$ cat config.mk
export PLATFORM = ihp-sg13g2
export DESIGN_NAME = spike_gather_dispatch_flat
export DESIGN_NICKNAME = d
export VERILOG_FILES = /design/src/rtl/spike_gather_dispatch_if.sv /design/src/rtl/spike_gather_dispatch.sv /design/src/flat_wrapper.sv
export SDC_FILE = /design/constraint.sdc
export NUM_CORES = 1
export LEC_CHECK = 0
export BUFFER_PORTS_ARGS = -buffer_cell sg13g2_buf_2
export CORE_AREA = 25 25 311 314
export DETAILED_ROUTE_END_ITERATION = 7
export DIE_AREA = 0 0 336 339
export PLACE_DENSITY_LB_ADDON = 0.2
export SLEW_MARGIN = 15
export SYNTH_ARGS = -nofsm -noshare
export SYNTH_HDL_FRONTEND = slang
export SYNTH_SLANG_ARGS = --single-unit
$ cat constraint.sdc
create_clock -name CLOCK_50 -period 5.7 [get_ports CLOCK_50]
set_clock_uncertainty 0.1 [all_clocks]
set_input_delay 0.855 -clock CLOCK_50 [delete_from_list [all_inputs] [get_ports CLOCK_50]]
set_output_delay 0.855 -clock CLOCK_50 [all_outputs]
set_load 0.03 [all_outputs]
$ cat src/rtl/spike_gather_dispatch_if.sv
`default_nettype none
`timescale 1ns/1ps
// ============================================================================
//  Module      : spike_gather_dispatch_if
//  Description : Bus bundle for the spike gather engine. Groups the command
//                FIFO read port, the per-channel spike FIFO read ports and the
//                result valid/ready channel.
//                  cmd_empty/cmd_rdreq/cmd_q    : command FIFO (q valid the
//                                                 cycle after rdreq)
//                  spk_empty/spk_rdreq/spk_q    : NUM_CH spike FIFOs, channel
//                                                 i at spk_q[i*DATA_W +: DATA_W]
//                  res_valid/res_ready/res_data : result channel
//                master = gather engine, slave = FIFO / consumer side.
//  Revision    : 1.0  initial release
// ============================================================================
interface spike_gather_dispatch_if #(
  parameter int NUM_CH = 4,
  parameter int DATA_W = 32,
  parameter int RES_W  = 36
);
  logic                     cmd_empty;
  logic                     cmd_rdreq;
  logic [31:0]              cmd_q;
  logic [NUM_CH-1:0]        spk_empty;
  logic [NUM_CH-1:0]        spk_rdreq;
  logic [NUM_CH*DATA_W-1:0] spk_q;
  logic                     res_valid;
  logic                     res_ready;
  logic [RES_W-1:0]         res_data;

  modport master (
    input  cmd_empty, cmd_q, spk_empty, spk_q, res_ready,
    output cmd_rdreq, spk_rdreq, res_valid, res_data
  );

  modport slave (
    output cmd_empty, cmd_q, spk_empty, spk_q, res_ready,
    input  cmd_rdreq, spk_rdreq, res_valid, res_data
  );
endinterface
`default_nettype wire

$ cat src/rtl/spike_gather_dispatch.sv
`default_nettype none
`timescale 1ns/1ps
// ============================================================================
//  Module      : spike_gather_dispatch
//  Description : Command-driven spike gather engine. Pops one command at a
//                time, reads the spike FIFOs selected by the command mask into
//                a per-channel buffer, and optionally emits the masked buffer
//                sum on the result channel.
//                  CLOCK_50   : clock, all logic on posedge
//                  rst        : synchronous active-high reset
//                  bus        : command / spike / result bundle (master side)
//                  busy       : FSM is not idle
//                  err_empty  : sticky, a selected channel was empty when read
//                  err_opcode : sticky, an undefined opcode was decoded
//  Revision    : 1.0  initial release
// ============================================================================
module spike_gather_dispatch #(
  parameter int NUM_CH = 4,
  parameter int DATA_W = 32,
  parameter int RES_W  = 36
) (
  input  logic                    CLOCK_50,
  input  logic                    rst,
  spike_gather_dispatch_if.master bus,
  output logic                    busy,
  output logic                    err_empty,
  output logic                    err_opcode
);

  localparam int CH_W = (NUM_CH > 1) ? $clog2(NUM_CH) : 1;

  localparam logic [3:0]      c_op_nop    = 4'd0;
  localparam logic [3:0]      c_op_gather = 4'd1;
  localparam logic [3:0]      c_op_emit   = 4'd2;
  localparam logic [3:0]      c_op_clear  = 4'd3;
  localparam logic [3:0]      c_op_gemit  = 4'd4;
  localparam logic [CH_W-1:0] c_last_ch   = CH_W'(NUM_CH - 1);

  generate
    if (NUM_CH < 1 || NUM_CH > 16) begin : g_num_ch_check
      $error("NUM_CH must be in 1..16");
    end
    if (RES_W < DATA_W + $clog2(NUM_CH)) begin : g_res_w_check
      $error("RES_W too narrow to hold the sum of NUM_CH words");
    end
  endgenerate

  typedef enum logic [3:0] {
    S_IDLE    = 4'd0,
    S_CMD_RD  = 4'd1,
    S_CMD_LD  = 4'd2,
    S_DECODE  = 4'd3,
    S_SPK_RD  = 4'd4,
    S_SPK_LD  = 4'd5,
    S_SUM     = 4'd6,
    S_RES_OUT = 4'd7
  } state_t;

  state_t            r_state;
  state_t            w_state_nxt;
  logic [3:0]        r_opcode;
  logic [NUM_CH-1:0] r_mask;
  logic [CH_W-1:0]   r_ch_idx;
  logic              r_rd_pend;
  logic [DATA_W-1:0] r_buf [NUM_CH];
  logic [RES_W-1:0]  r_res_data;
  logic              r_res_valid;
  logic              r_err_empty;
  logic              r_err_opcode;

  logic              w_sel;
  logic              w_sel_avail;
  logic              w_last;
  int                w_spk_base;
  logic [DATA_W-1:0] w_spk_word;
  logic [RES_W-1:0]  w_sum;
  logic              w_cmd_rdreq;
  logic [NUM_CH-1:0] w_spk_rdreq;
  logic              w_unused_cmd;

  // Only the opcode nibble and the low NUM_CH mask bits carry meaning.
  assign w_unused_cmd = ^bus.cmd_q[27:NUM_CH];

  assign w_sel       = r_mask[r_ch_idx];
  assign w_sel_avail = w_sel & ~bus.spk_empty[r_ch_idx];
  assign w_last      = (r_ch_idx == c_last_ch);
  assign w_spk_base  = int'(r_ch_idx) * DATA_W;
  assign w_spk_word  = bus.spk_q[w_spk_base +: DATA_W];

  // Zero-extended masked sum; RES_W is wide enough that it cannot overflow.
  always_comb begin
    w_sum = '0;
    for (int i = 0; i < NUM_CH; i++) begin
      if (r_mask[i]) w_sum = w_sum + RES_W'(r_buf[i]);
    end
  end

  always_ff @(posedge CLOCK_50) begin
    if (rst) r_state <= S_IDLE;
    else     r_state <= w_state_nxt;
  end

  always_comb begin
    w_state_nxt = r_state;
    w_cmd_rdreq = 1'b0;
    w_spk_rdreq = '0;
    case (r_state)
      S_IDLE:   if (!bus.cmd_empty) w_state_nxt = S_CMD_RD;
      S_CMD_RD: begin
        w_cmd_rdreq = 1'b1;
        w_state_nxt = S_CMD_LD;
      end
      S_CMD_LD: w_state_nxt = S_DECODE;
      S_DECODE: begin
        case (r_opcode)
          c_op_emit:               w_state_nxt = S_SUM;
          c_op_gather, c_op_gemit: w_state_nxt = S_SPK_RD;
          default:                 w_state_nxt = S_IDLE;
        endcase
      end
      S_SPK_RD: begin
        // One slot per channel whether or not it is selected, so gather
        // timing does not depend on the mask.
        if (w_sel_avail) w_spk_rdreq[r_ch_idx] = 1'b1;
        w_state_nxt = S_SPK_LD;
      end
      S_SPK_LD: begin
        if (!w_last)                      w_state_nxt = S_SPK_RD;
        else if (r_opcode == c_op_gemit)  w_state_nxt = S_SUM;
        else                              w_state_nxt = S_IDLE;
      end
      S_SUM:     w_state_nxt = S_RES_OUT;
      S_RES_OUT: if (bus.res_ready) w_state_nxt = S_IDLE;
      default:   w_state_nxt = S_IDLE;
    endcase
  end

  always_ff @(posedge CLOCK_50) begin
    if (rst) begin
      r_opcode     <= c_op_nop;
      r_mask       <= '0;
      r_ch_idx     <= '0;
      r_rd_pend    <= 1'b0;
      r_res_data   <= '0;
      r_res_valid  <= 1'b0;
      r_err_empty  <= 1'b0;
      r_err_opcode <= 1'b0;
      for (int i = 0; i < NUM_CH; i++) r_buf[i] <= '0;
    end else begin
      case (r_state)
        S_CMD_LD: begin
          r_opcode <= bus.cmd_q[31:28];
          r_mask   <= bus.cmd_q[NUM_CH-1:0];
        end
        S_DECODE: begin
          if (r_opcode == c_op_clear) begin
            for (int i = 0; i < NUM_CH; i++) r_buf[i] <= '0;
          end
          if (r_opcode == c_op_gather || r_opcode == c_op_gemit) r_ch_idx <= '0;
          if (r_opcode > c_op_gemit) r_err_opcode <= 1'b1;
        end
        S_SPK_RD: begin
          // An empty selected channel keeps its previous buffer word.
          if (w_sel_avail) r_rd_pend   <= 1'b1;
          else if (w_sel)  r_err_empty <= 1'b1;
        end
        S_SPK_LD: begin
          if (r_rd_pend) r_buf[r_ch_idx] <= w_spk_word;
          r_rd_pend <= 1'b0;
          if (!w_last) r_ch_idx <= r_ch_idx + 1'b1;
        end
        S_SUM: begin
          r_res_data  <= w_sum;
          r_res_valid <= 1'b1;
        end
        S_RES_OUT: if (bus.res_ready) r_res_valid <= 1'b0;
        default: ;
      endcase
    end
  end

  assign bus.cmd_rdreq = w_cmd_rdreq;
  assign bus.spk_rdreq = w_spk_rdreq;
  assign bus.res_valid = r_res_valid;
  assign bus.res_data  = r_res_data;
  assign busy          = (r_state != S_IDLE);
  assign err_empty     = r_err_empty;
  assign err_opcode    = r_err_opcode;

endmodule
`default_nettype wire

$ cat src/flat_wrapper.sv
// flat-port wrapper written by rule: the top's interface ports become plain ports
module spike_gather_dispatch_flat 
#(
  parameter int NUM_CH = 4,
  parameter int DATA_W = 32,
  parameter int RES_W  = 36
)
  (CLOCK_50, rst, busy, err_empty, err_opcode, bus_cmd_empty, bus_cmd_q, bus_spk_empty, bus_spk_q, bus_res_ready, bus_cmd_rdreq, bus_spk_rdreq, bus_res_valid, bus_res_data);
  spike_gather_dispatch_if #(.NUM_CH(NUM_CH), .DATA_W(DATA_W), .RES_W(RES_W)) bus_i ();
  input  logic CLOCK_50;
  input  logic rst;
  output logic busy;
  output logic err_empty;
  output logic err_opcode;
  input wire logic [$bits(bus_i.cmd_empty)-1:0] bus_cmd_empty;
  input wire logic [$bits(bus_i.cmd_q)-1:0] bus_cmd_q;
  input wire logic [$bits(bus_i.spk_empty)-1:0] bus_spk_empty;
  input wire logic [$bits(bus_i.spk_q)-1:0] bus_spk_q;
  input wire logic [$bits(bus_i.res_ready)-1:0] bus_res_ready;
  output wire logic [$bits(bus_i.cmd_rdreq)-1:0] bus_cmd_rdreq;
  output wire logic [$bits(bus_i.spk_rdreq)-1:0] bus_spk_rdreq;
  output wire logic [$bits(bus_i.res_valid)-1:0] bus_res_valid;
  output wire logic [$bits(bus_i.res_data)-1:0] bus_res_data;
  assign bus_i.cmd_empty = bus_cmd_empty;
  assign bus_i.cmd_q = bus_cmd_q;
  assign bus_i.spk_empty = bus_spk_empty;
  assign bus_i.spk_q = bus_spk_q;
  assign bus_i.res_ready = bus_res_ready;
  assign bus_cmd_rdreq = bus_i.cmd_rdreq;
  assign bus_spk_rdreq = bus_i.spk_rdreq;
  assign bus_res_valid = bus_i.res_valid;
  assign bus_res_data = bus_i.res_data;
  spike_gather_dispatch #(.NUM_CH(NUM_CH), .DATA_W(DATA_W), .RES_W(RES_W)) u_core (.CLOCK_50(CLOCK_50), .rst(rst), .bus(bus_i), .busy(busy), .err_empty(err_empty), .err_opcode(err_opcode));
endmodule
==> results of run 1 <==
## report_power, final
group | total, uW | internal (uW) | switching (uW)
combinational | 238 | 78.7 | 159
clock | 1750 | 1250 | 499
sequential | 1750 | 1740 | 15.0
total | 3740 | 3070 | 672
## cell usage in the layout, fill, tap and decap left out, types with 3 or more instances in the layout
cell             netlist  routed
sg13g2_nand2_1       361     359
sg13g2_a21oi_1       129     128
sg13g2_a21o_2          1       3
sg13g2_xnor2_1        85      85
sg13g2_buf_2          61     216
sg13g2_a21o_1         50      48
sg13g2_or4_1          28      28
sg13g2_and2_1         60      58
sg13g2_nor4_1         29      24
sg13g2_nor4_2         12      17
sg13g2_a21oi_2         5       6
sg13g2_mux2_1         27      27
sg13g2_and3_1         31      30
sg13g2_o21ai_1       284     284
sg13g2_tiehi           1     179
sg13g2_nand4_1       170     170
sg13g2_dfrbpq_2        0       6
sg13g2_and4_1         23      23
sg13g2_nand3_1       107     107
sg13g2_nand2_2         1       3
sg13g2_nor3_2          4       7
sg13g2_and3_2          4       5
sg13g2_or3_1          15      15
sg13g2_xor2_1         37      37
sg13g2_nor2b_1        29      29
sg13g2_inv_1          86      98
sg13g2_nor2_2          2       4
sg13g2_nand2b_1       42      42
sg13g2_buf_4          25       7
sg13g2_or2_1          35      35
sg13g2_nor3_1         98      95
sg13g2_a221oi_1       73      73
sg13g2_buf_1         281     313
sg13g2_nand3b_1       19      19
sg13g2_nor2_1        220     218
sg13g2_dfrbpq_1      179     173
sg13g2_a22oi_1        31      31
sg13g2_buf_16          0      49
## worst max-delay path, delay by kind of cell (launching register included)
kind	cells	cell delay, ns
DFF	1	0.24
AOI/OAI and AO/OA	11	1.52
buffers and inverters	6	0.72
and+or+nand+nor	16	2.33
muxes	1	0.20
xor gates and xnor gates	1	0.15
## metal layers
layer | vias up | wire length (um) | part of all wire [%]
Metal5 | - | 64 | 0.080
Metal4 | 6 | 2641 | 3.3
Metal3 | 467 | 38140 | 48
Metal2 | 8663 | 39280 | 49
Metal1 | 9967 | - | -
## cell families after synthesis
kind of cell              synth area share [%]
DFF                                      26.99
and+or+nand+nor                          36.21
xor gates and xnor gates                 5.451
muxes                                    1.743
buffers and inverters                    11.51
AOI/OAI and AO/OA                        18.05
other                                  0.04468
## final timing paths
kind / slack, ns / cells after the start / to
worst max register to register: 0.34 / 35 / u_core.bus.res_data[29]
worst min register to register: 0.19 / 2 / u_core.err_opcode
worst max-delay path: 0.34 / 35 / u_core.bus.res_data[29]
worst min-delay path: 0.19 / 2 / u_core.err_opcode
## state kept, by name, indices dropped and copies added, names as in the netlist
| name | count |
|---|---|
| u_core.r_mask | 4 |
| u_core.bus.res_valid | 1 |
| u_core.bus.res_data | 34 |
| u_core.r_opcode | 4 |
| u_core.err_empty | 1 |
| u_core.r_ch_idx | 2 |
| u_core.r_rd_pend | 1 |
| u_core.r_buf | 128 |
| u_core.err_opcode | 1 |
| u_core.r_state | 3 |
## area by class of cell
type / instances / share of cell area, %
Inverter: 87 / 1.280
Multi-Input combinational cell: 2017 / 53.82
Clock buffer: 49 / 5.960
Sequential cell: 179 / 23.55
Tie cell: 181 / 3.523
Clock inverter: 13 / 0.1898
Timing Repair Buffer: 537 / 11.68
## repair_timing
item	4_1_cts	5_1_grt
endpoints found under the hold margin	0	0
endpoints found under the setup margin	0	8
resized for setup	0	39
setup buffers	0	61
## metrics by stage
step,util [%],setup TNS [ns],hold WS [ns]
after floorplan,-,0,0.1721
after global placement,41.91,0,0.1828
after detailed placement,41.91,0,0.1900
final,45.53,0,0.1926
after CTS,44.71,0,0.1968
after global routing,45.53,-0.2684,0.2053
==> out/summary.txt, run 1 <==
==============================================================================
Gate count after technology mapping                                       2665
# Taps                                                                       0
Number of global-route vias before repair                                18892
Total placed cells including tap cells                                    2940
Maximum root-to-sink buffer count                                            3
Setup repair after global routing missed its margin                        yes
PD cells                                                          100.3 nW/um^2
Die area                                                           113900 um^2
First-pass GRT wire length                                           122400 um
Post-route design area                                              37290 um^2
Number of max-fanout violations in the final report                          1
Maximum fanout along the worst path                                          8
Antenna violations before repair                                             0
Placed wire-length estimate                                           65980 um
Source of the critical timing path                                u_core.r_mask[0]
Leakage power of the design                                           2.921 uW
Maximum number of pins on one net before global-route repair                17
Design Power                                                           3741 uW
Most utilized layer in the global route result                          Metal2
Number of failing setup endpoints in the final timing report                 0
Violated checks                                                   fanout limit
Post-synthesis instance area                                        32490 um^2
Critical Path Sink Type                                               register
Standard cell with the maximum stage delay on the critical path   sg13g2_a221oi_1
Total iterations of the first detailed-routing run                           5
Seq cells post-synth                                                       179
Metal4 track utilization from global routing                           0.1550%
Clock tree from TritonCTS                                                 done
Total detailed-routing wirelength                                     80130 um
Post-layout min period                                                5.360 ns
Total of hold buffers inserted after clock tree synthesis                    0
Footprint of the flip-flops and latches                              8780 um^2
Overall die height                                                      339 um
Clock-pin slew on the worst setup and hold paths                       0.02 ns
Clock tree root buffer cell                                       sg13g2_buf_16
Transition at the pin with the smallest max-transition slack         0.6300 ns
Layout Cells excl Fill                                                    3063
CP arrival                                                             5.44 ns
Post-synthesis cell type with the largest combined area           sg13g2_dfrbpq_1
Routed wire length per instance                                       26.16 um
Via count                                                                19103
Relative slew margins                                                   74.87%
Total I/O pin count                                                        213
Total GRT Usage                                                         8.927%
Relative area change from synthesis to final layout                     14.78%
Type of the setup path with the least slack                            reg2reg
Final max-slew violation count                                               0
Aggregate global routing overflow                                            0
Fill cells                                                                5219
Share of post-route cells with drive strength above 1                   10.81%
Hold/Removal Path Class                                                reg2reg
Reg2reg start                                                     u_core.r_mask[0]
Antenna violation net count after detailed routing                           0
Total number of clock tree sinks                                           179
Distinct cell type count after synthesis                                    42
DRC violation total after the first TritonRoute iteration                 1174
Largest stage delay on the critical path                               0.37 ns
Buffers added on ports                                                     186
Post-route clock period utilization                                     94.04%
CTS H-Tree Depth                                                             5
Ant diodes                                                                   0
Metal3 usage in global routing                                          15.62%
Worst-case setup slack after placement                               0.1495 ns
Synth top area share                                                    26.99%
Hold Startpoint                                                   u_core.err_opcode
GP Congestion                                                           0.5096
Yosys warning count                                                          1
Sequential share of the synthesized area                                26.99%
Insertion delay to the later sink of the worst-skew pair               0.31 ns
Count of unresolved DRC violations after routing                             0
Run status                                                        finished with violations
Post-placement cell area                                            34330 um^2
Count leader, synth                                               sg13g2_nand2_1
Upper clock frequency limit                                         0.1866 GHz
Total area of multi-input combinational cells                       20070 um^2
Data required time of the worst path                                   5.77 ns
Number of CTS-inserted buffers                                              49
Metal2 layer usage reported by global route                             20.32%
Maximum ir drop on the vdd rail                                       6.022 mV
Area contributors post-synth                                      sg13g2_dfrbpq_1, sg13g2_nand2_1, sg13g2_o21ai_1
Top_reg_cell synth                                                sg13g2_dfrbpq_1
List of most frequent post-synthesis cells                        sg13g2_nand2_1, sg13g2_o21ai_1, sg13g2_buf_1
Site Rows                                                                   76
Average cell area after synthesis                                   12.19 um^2
Total number of nets in the final design                                  3220
Nature of the critical path startpoint                                register
Initial Utilization                                                     39.66%
Number of hold violations in the final report                                0
Max-cap check violation count                                                0
Core Area                                                           81910 um^2
Setup WS post-layout                                                 0.3396 ns
Ratio of routed vias to standard cells                                   6.237
Width of the chip                                                       336 um
==============================================================================
No activity file was read; power rests on OpenSTA's default activity.
==> run 2, diff against run 1 <==
--- a/config.mk
+++ b/config.mk
@@ -9,7 +9,6 @@
 export CORE_AREA = 25 25 311 314
 export DETAILED_ROUTE_END_ITERATION = 7
 export DIE_AREA = 0 0 336 339
-export PLACE_DENSITY_LB_ADDON = 0.2
 export SLEW_MARGIN = 15
 export SYNTH_ARGS = -nofsm -noshare
 export SYNTH_HDL_FRONTEND = slang
==> run 2 against run 1 <==
  * The flow still finishes with violations (fanout limit)
  * Non-clock buffer count decreased by 18
  * Via count grew 1.7%
  * Worst hold slack got worse by 0.0037 ns
  * Combinational power rose by 2%
  * Highest routed layer unchanged
  * Setup slack got worse by 0.092 ns
  * Largest power group is now clock
  * Routed wire length is essentially flat
==> out/summary.txt, run 2 (synthesis gave the netlist of run 1 again) <==
================================================================================
Maximum fanout along the worst path                                            6   -2
Largest stage delay on the critical path                                 0.24 ns   -0.13 ns
Maximum ir drop on the vdd rail                                         1.841 mV   -69%
Nature of the critical path startpoint                                  register
Standard cell with the maximum stage delay on the critical path     sg13g2_a221oi_1
Design Power                                                             3757 uW   +0.42%
DRC violation total after the first TritonRoute iteration                   1193   +1.6%
Buffers added on ports                                                       186   unchanged
Antenna violation net count after detailed routing                             0   unchanged
Clock tree from TritonCTS                                                   done
Ratio of routed vias to standard cells                                     6.381   +2.3%
Relative area change from synthesis to final layout                       14.26%
# Taps                                                                         0   unchanged
PD cells                                                            101.2 nW/um^2   +0.88%
Total iterations of the first detailed-routing run                             7   +2
Post-route clock period utilization                                       95.66%   +1.6 points
Fraction of the core area covered by cells at the end of the flow         45.32%   -0.21 points
Max-cap check violation count                                                  0   unchanged
Maximum number of pins on one net before global-route repair                  17   unchanged
First-pass GRT wire length                                             121900 um   -0.45%
Violated checks                                                     fanout limit
Insertion delay to the later sink of the worst-skew pair                 0.30 ns   about the same
Total I/O pin count                                                          213   unchanged
Critical Path Sink Type                                                 register
Metal2 wire length                                                      38980 um   -0.77%
Post-layout min period                                                  5.453 ns   +0.09214 ns
GP Congestion                                                             0.5177   +1.6%
Cell type with the highest occurrence count on the critical path    sg13g2_a221oi_1
Number of failing setup endpoints in the final timing report                   0   unchanged
CTS H-Tree Depth                                                               5   unchanged
Ant diodes                                                                     0   unchanged
Placed wire-length estimate                                             65230 um   -1.1%
Total number of clock tree sinks                                             179   unchanged
Relative slew margins                                                     78.85%   +4.0 points
Total placed cells including tap cells                                      2911   -0.99%
Most frequent cells in the layout                                   sg13g2_nand2_1, sg13g2_buf_1, sg13g2_o21ai_1, sg13g2_nor2_1, sg13g2_buf_2
Highest metal layer used by the detailed router                           Metal5
Initial Utilization                                                       39.66%   unchanged
Largest Register                                                    u_core.r_buf
Number of global-route vias before repair                                  18769   -0.65%
Number of CTS-inserted buffers                                                49   unchanged
Final max-slew violation count                                                 0   unchanged
Clock-pin slew on the worst setup and hold paths                         0.02 ns   about the same
Setup repair after global routing missed its margin                          yes
Routed Metal4 length                                                     3310 um   +25%
Via count                                                                  19429   +1.7%
Transition at the pin with the smallest max-transition slack           0.5303 ns   -0.09974 ns
Count of unresolved DRC violations after routing                               0   unchanged
Overall die height                                                        339 um   unchanged
Antenna violations before repair                                               0   unchanged
Number of hold violations in the final report                                  0   unchanged
Total Metal3 wirelength after detailed routing                          37770 um   -0.96%
Number of flip-flops under the largest register name                         128   unchanged
Data required time of the worst path                                     5.77 ns   about the same
Core Area                                                             81910 um^2   unchanged
Hold/Removal Path Class                                                  reg2reg
Type of the setup path with the least slack                              reg2reg
Total GRT Usage                                                           8.827%   -0.10 points
Maximum root-to-sink buffer count                                              3   unchanged
Aggregate global routing overflow                                              0   unchanged
Clock tree root buffer cell                                         sg13g2_buf_16
Leakage power of the design                                             2.945 uW   +0.83%
Setup WS post-layout                                                   0.2474 ns   -0.09214 ns
Die area                                                             113900 um^2   unchanged
Leading cell type in the layout, fill and taps excluded             sg13g2_nand2_1
Number of max-fanout violations in the final report                            1   unchanged
Total detailed-routing wirelength                                       80080 um   about the same
Layout Cells excl Fill                                                      3045   -0.59%
Run status                                                          finished with violations
Fill cells                                                                  5158   -1.2%
Total number of nets in the final design                                    3202   -0.56%
Width of the chip                                                         336 um   unchanged
Worst-case setup slack after placement                                0.02197 ns   -0.1276 ns
CP arrival                                                               5.52 ns   +0.08 ns
Site Rows                                                                     76   unchanged
Routed wire length per instance                                         26.30 um   +0.53%
Upper clock frequency limit                                           0.1834 GHz   -1.7%
Share of post-route cells with drive strength above 1                     10.51%   -0.30 points
================================================================================
## run 2: power breakdown
part           total, uW  internal, uW  switching, uW
sequential          1750          1730           13.9
clock               1770          1250            512
combinational        242          79.1            162
## run 2: stage by stage
| stage | instance area, um^2 | hold WS [ns] | setup TNS [ns] |
|---|---|---|---|
| after floorplan | 33790 | 0.1721 | 0 |
| after global routing | 37120 | 0.2093 | -0.09362 |
| after global placement | 34110 | 0.1797 | 0 |
| final | 37120 | 0.1889 | 0 |
| after detailed placement | 34110 | 0.1849 | 0 |
| after CTS | 36410 | 0.1908 | 0 |
## run 2: layout make-up
| cell class | instances | area [um^2] | share of cell area, % |
|---|---|---|---|
| multi-input cells | 2017 | 20080 | 54.10 |
| tie cells | 181 | 1314 | 3.539 |
| flip-flops and latches | 179 | 8782 | 23.66 |
| clock inverters | 13 | 70.76 | 0.1906 |
| repair buffers | 519 | 4173 | 11.24 |
| clock buffers | 49 | 2223 | 5.988 |
| inverters | 87 | 475.4 | 1.281 |
## run 2: per-layer routing
metal / global-route usage (%) / vias to the layer above
Metal1: - / 9924
Metal2: 20.57 / 8881
Metal3: 15.09 / 621
Metal4: 0.1254 / 3
Metal5: 0 / -
## run 2: worst max-delay path: cells and delay by family (launching register included)
family / cells / cell delay (ns)
AOI/OAI and AO/OA: 11 / 1.82
xor gates and xnor gates: 1 / 0.18
muxes: 2 / 0.36
buffers and inverters: 4 / 0.60
DFF: 1 / 0.20
and+or+nand+nor: 15 / 2.05
## run 2: final timing paths
path | startpoint | end | slack [ns] | depth (start not counted)
max reg2reg | u_core.r_buf[1][0] | u_core.bus.res_data[32] | 0.25 | 33
min | u_core.r_buf[1][12] | u_core.r_buf[1][12] | 0.19 | 2
max | u_core.r_buf[1][0] | u_core.bus.res_data[32] | 0.25 | 33
min reg2reg | u_core.r_buf[1][12] | u_core.r_buf[1][12] | 0.19 | 2
## run 2: timing repair
action | 4_1_cts | 5_1_grt
setup endpoints to repair | 0 | 9
resized for setup | 0 | 35
hold endpoints to repair | 0 | 0
setup buffers | 0 | 72
hold buffers | 0 | 0
==> run 3, diff against run 2 <==
==> constraint.sdc (replaced) <==
create_clock -name CLOCK_50 -period 5.7 [get_ports CLOCK_50]
set_clock_uncertainty 0.1 [all_clocks]
set_input_delay 0 -clock CLOCK_50 [delete_from_list [all_inputs] [get_ports CLOCK_50]]
set_output_delay 0 -clock CLOCK_50 [all_outputs]
set_load 0.03 [all_outputs]
==> run 3 against run 2 <==
  * The run still ends with fanout limit unresolved
  * Total power is 1.4% higher
  * Clock power hardly changed
  * Critical path depth is 4 higher
  * Global-route usage is 0.25 points higher
  * Register-to-register slack worse by 0.07 ns
  * Sequential power hardly changed
  * Die area stayed put
  * Final area is 6.3% higher
  * Via count is 3.0% higher
  * Critical path type unchanged
==> out/summary.txt, run 3 (synthesis gave the netlist of run 1 again) <==
===============================================================================
Worst r2r path cells                                                         37   +12%
Total number of nets in the final design                                   3342   +4.4%
Switching pwr                                                          685.8 uW   -0.26%
Buffers added on ports                                                      186   unchanged
Nature of the critical path startpoint                                 register
Total area of multi-input combinational cells                        20070 um^2   about the same
Hold/Removal Path Class                                                  in2reg
Total iterations of the first detailed-routing run                            5   -2
# Taps                                                                        0   unchanged
Core Area                                                            81910 um^2   unchanged
Largest Register                                                   u_core.r_buf
Post-route clock period utilization                                      96.85%   +1.2 points
Cell-internal power                                                     3120 uW   +1.8%
Count of unresolved DRC violations after routing                              0   unchanged
Relative slew margins                                                    80.85%   +2.0 points
Upper clock frequency limit                                          0.1811 GHz   -1.2%
Total detailed-routing wirelength                                      82150 um   +2.6%
Aggregate global routing overflow                                             0   unchanged
WHS Endpoint                                                       u_core.r_buf[3][30]
Ratio of routed vias to standard cells                                    6.285   -1.5%
Total I/O pin count                                                         213   unchanged
Number of global-route vias before repair                                 19243   +2.5%
Fill cells                                                                 4966   -3.7%
Reg2reg start                                                      u_core.r_mask[0]
Number of failing setup endpoints in the final timing report                  0   unchanged
Clock-pin slew on the worst setup and hold paths                        0.02 ns   about the same
Cell type with the highest occurrence count on the critical path   sg13g2_a221oi_1
Maximum root-to-sink buffer count                                             3   unchanged
GP Congestion                                                            0.5205   +0.54%
Number of max-fanout violations in the final report                           1   unchanged
Leading cell type in the layout, fill and taps excluded            sg13g2_nand2_1
Via count                                                                 20017   +3.0%
Final max-slew violation count                                                0   unchanged
Placed wire-length estimate                                            65820 um   +0.91%
Type of the setup path with the least slack                             reg2reg
Antenna violations before repair                                              0   unchanged
Clock tree root buffer cell                                        sg13g2_buf_16
Initial Utilization                                                      39.66%   unchanged
Fraction of power spent switching nets                                   18.01%   -0.30 points
Site Rows                                                                    76   unchanged
Design Power                                                            3809 uW   +1.4%
Clock network fraction of total power                                     46.0%   -1.0 points
CP arrival                                                              5.60 ns   +0.08 ns
Most frequent cells in the layout                                  sg13g2_nand2_1, sg13g2_buf_1, sg13g2_o21ai_1, sg13g2_nor2_1, sg13g2_buf_2
Footprint of the flip-flops and latches                               8776 um^2   about the same
Power share of the combinational group                                     8.1%   +1.7 points
Relative area change from synthesis to final layout                      21.41%
Die area                                                            113900 um^2   unchanged
Share of post-route cells with drive strength above 1                    9.922%   -0.59 points
Clock tree from TritonCTS                                                  done
DRC violation total after the first TritonRoute iteration                  1176   -1.4%
Antenna violation net count after detailed routing                            0   unchanged
Maximum ir drop on the vdd rail                                        5.223 mV   +180%
Transition at the pin with the smallest max-transition slack          0.4802 ns   -0.05007 ns
Leakage power of the design                                            2.864 uW   -2.8%
Largest stage delay on the critical path                                0.30 ns   +0.06 ns
Maximum fanout along the worst path                                           8   +2
Overall die height                                                       339 um   unchanged
Number of flip-flops under the largest register name                        128   unchanged
Maximum number of pins on one net before global-route repair                 17   unchanged
Total number of clock tree sinks                                            179   unchanged
Hold Startpoint                                                    bus_spk_q[126]
Min-Delay Path Depth                                                          4   +2
Standard cell with the maximum stage delay on the critical path    sg13g2_or4_1
Max-cap check violation count                                                 0   unchanged
Critical Path Sink Type                                                register
Insertion delay to the later sink of the worst-skew pair                0.30 ns   about the same
Post-layout min period                                                 5.521 ns   +0.06812 ns
PD cells                                                           96.56 nW/um^2   -4.6%
Share of total power in sequential cells                                  45.9%   -0.7 points
Routed wire length per instance                                        25.79 um   -1.9%
Source of the critical timing path                                 u_core.r_mask[0]
Total GRT Usage                                                          9.076%   +0.25 points
Violated checks                                                    fanout limit
Run status                                                         finished with violations
End of the worst register-to-register path                         u_core.bus.res_data[32]
Number of CTS-inserted buffers                                               49   unchanged
Data required time of the worst path                                    5.78 ns   about the same
Reg2Reg Setup Slack                                                     0.18 ns   -0.07 ns
Width of the chip                                                        336 um   unchanged
Top cell family by delay on the critical path                      simple AND/OR/NAND/NOR gates
CTS H-Tree Depth                                                              5   unchanged
First-pass GRT wire length                                            125000 um   +2.6%
Ant diodes                                                                    0   unchanged
Setup tns final                                                            0 ns   unchanged
Number of cells on the critical path                                         37   +12%
Buffers & Inverters on Critical Path                                          8   +4
Number of hold violations in the final report                                 0   unchanged
===============================================================================
## run 3: cell types whose count changed in the layout (fill, tap and decap cells not counted), moves of 3 or more
cell                  change
sg13g2_dfrbpq_2           -3
sg13g2_dlygate4sd3_1    +143
sg13g2_buf_2              -5
sg13g2_dfrbpq_1           +3
## run 3: layout make-up
type	count	area share [%]
multi-input combinational	2017	50.90
sequential	179	22.25
timing repair buffer	659	16.50
clock buffer	49	5.635
tie	181	3.331
inverter	87	1.205
clock inverter	13	0.1794
## run 3: how the worst max path moves through the flow
stage                                          to  slack (ns)
after floorplan           u_core.bus.res_data[32]        0.67
after global placement    u_core.bus.res_data[32]        0.24
after detailed placement  u_core.bus.res_data[32]       -0.03
after CTS                 u_core.bus.res_data[33]        0.06
after global routing      u_core.bus.res_data[33]       -0.07
final                     u_core.bus.res_data[32]        0.18
## run 3: per-layer routing
metal	global-route usage, %	vias to the layer above	routed length [um]	share of wire, %
Metal1	-	10198	-	-
Metal2	21.28	9096	40130	49
Metal3	15.31	717	38080	46
Metal4	0.2546	6	3877	4.7
Metal5	0	-	69	0.084
## run 3: worst reg2reg max path, delay by kind of cell (launching register included)
family	cells	stage delay, ns
mux	1	0.14
flops	1	0.21
simple gates	15	2.26
compound gates	13	1.85
buf+inv	8	0.89
## run 3: stage by stage
| stage | worst slack, ns | util, % | hold slack, ns | instances | area (um^2) |
|---|---|---|---|---|---|
| 2_1_floorplan | 0.6652 | - | 0.005757 | 2844 | 33790 |
| 6_report | 0.1793 | 48.15 | 0.1495 | 3185 | 39440 |
| 3_5_place_dp | -0.03229 | 41.62 | 0.07981 | 2908 | 34090 |
| 3_3_place_gp | 0.2401 | 41.62 | 0.07661 | 2908 | 34090 |
| 5_1_grt | -0.06653 | 48.15 | 0.08341 | 3185 | 39440 |
| 4_1_cts | 0.06204 | 47.29 | 0.08291 | 3116 | 38740 |
## run 3: power groups by stage
stage	Clock [uW]	Sequential, uW	Combinational (uW)
6_report	1750	1750	307
3_5_place_dp	0	1760	238
5_1_grt	1830	1750	336
3_3_place_gp	0	1760	235
2_1_floorplan	0	1760	143
4_1_cts	1770	1750	304
## run 3: timing repair
| item | 4_1_cts | 5_1_grt |
|---|---|---|
| endpoints found under the hold margin | 145 | 0 |
| endpoints found under the setup margin | 2 | 7 |
| hold buffers | 143 | 0 |
| setup buffers | 3 | 69 |
| resized for setup | 0 | 35 |
| pin swaps | 1 | 56 |
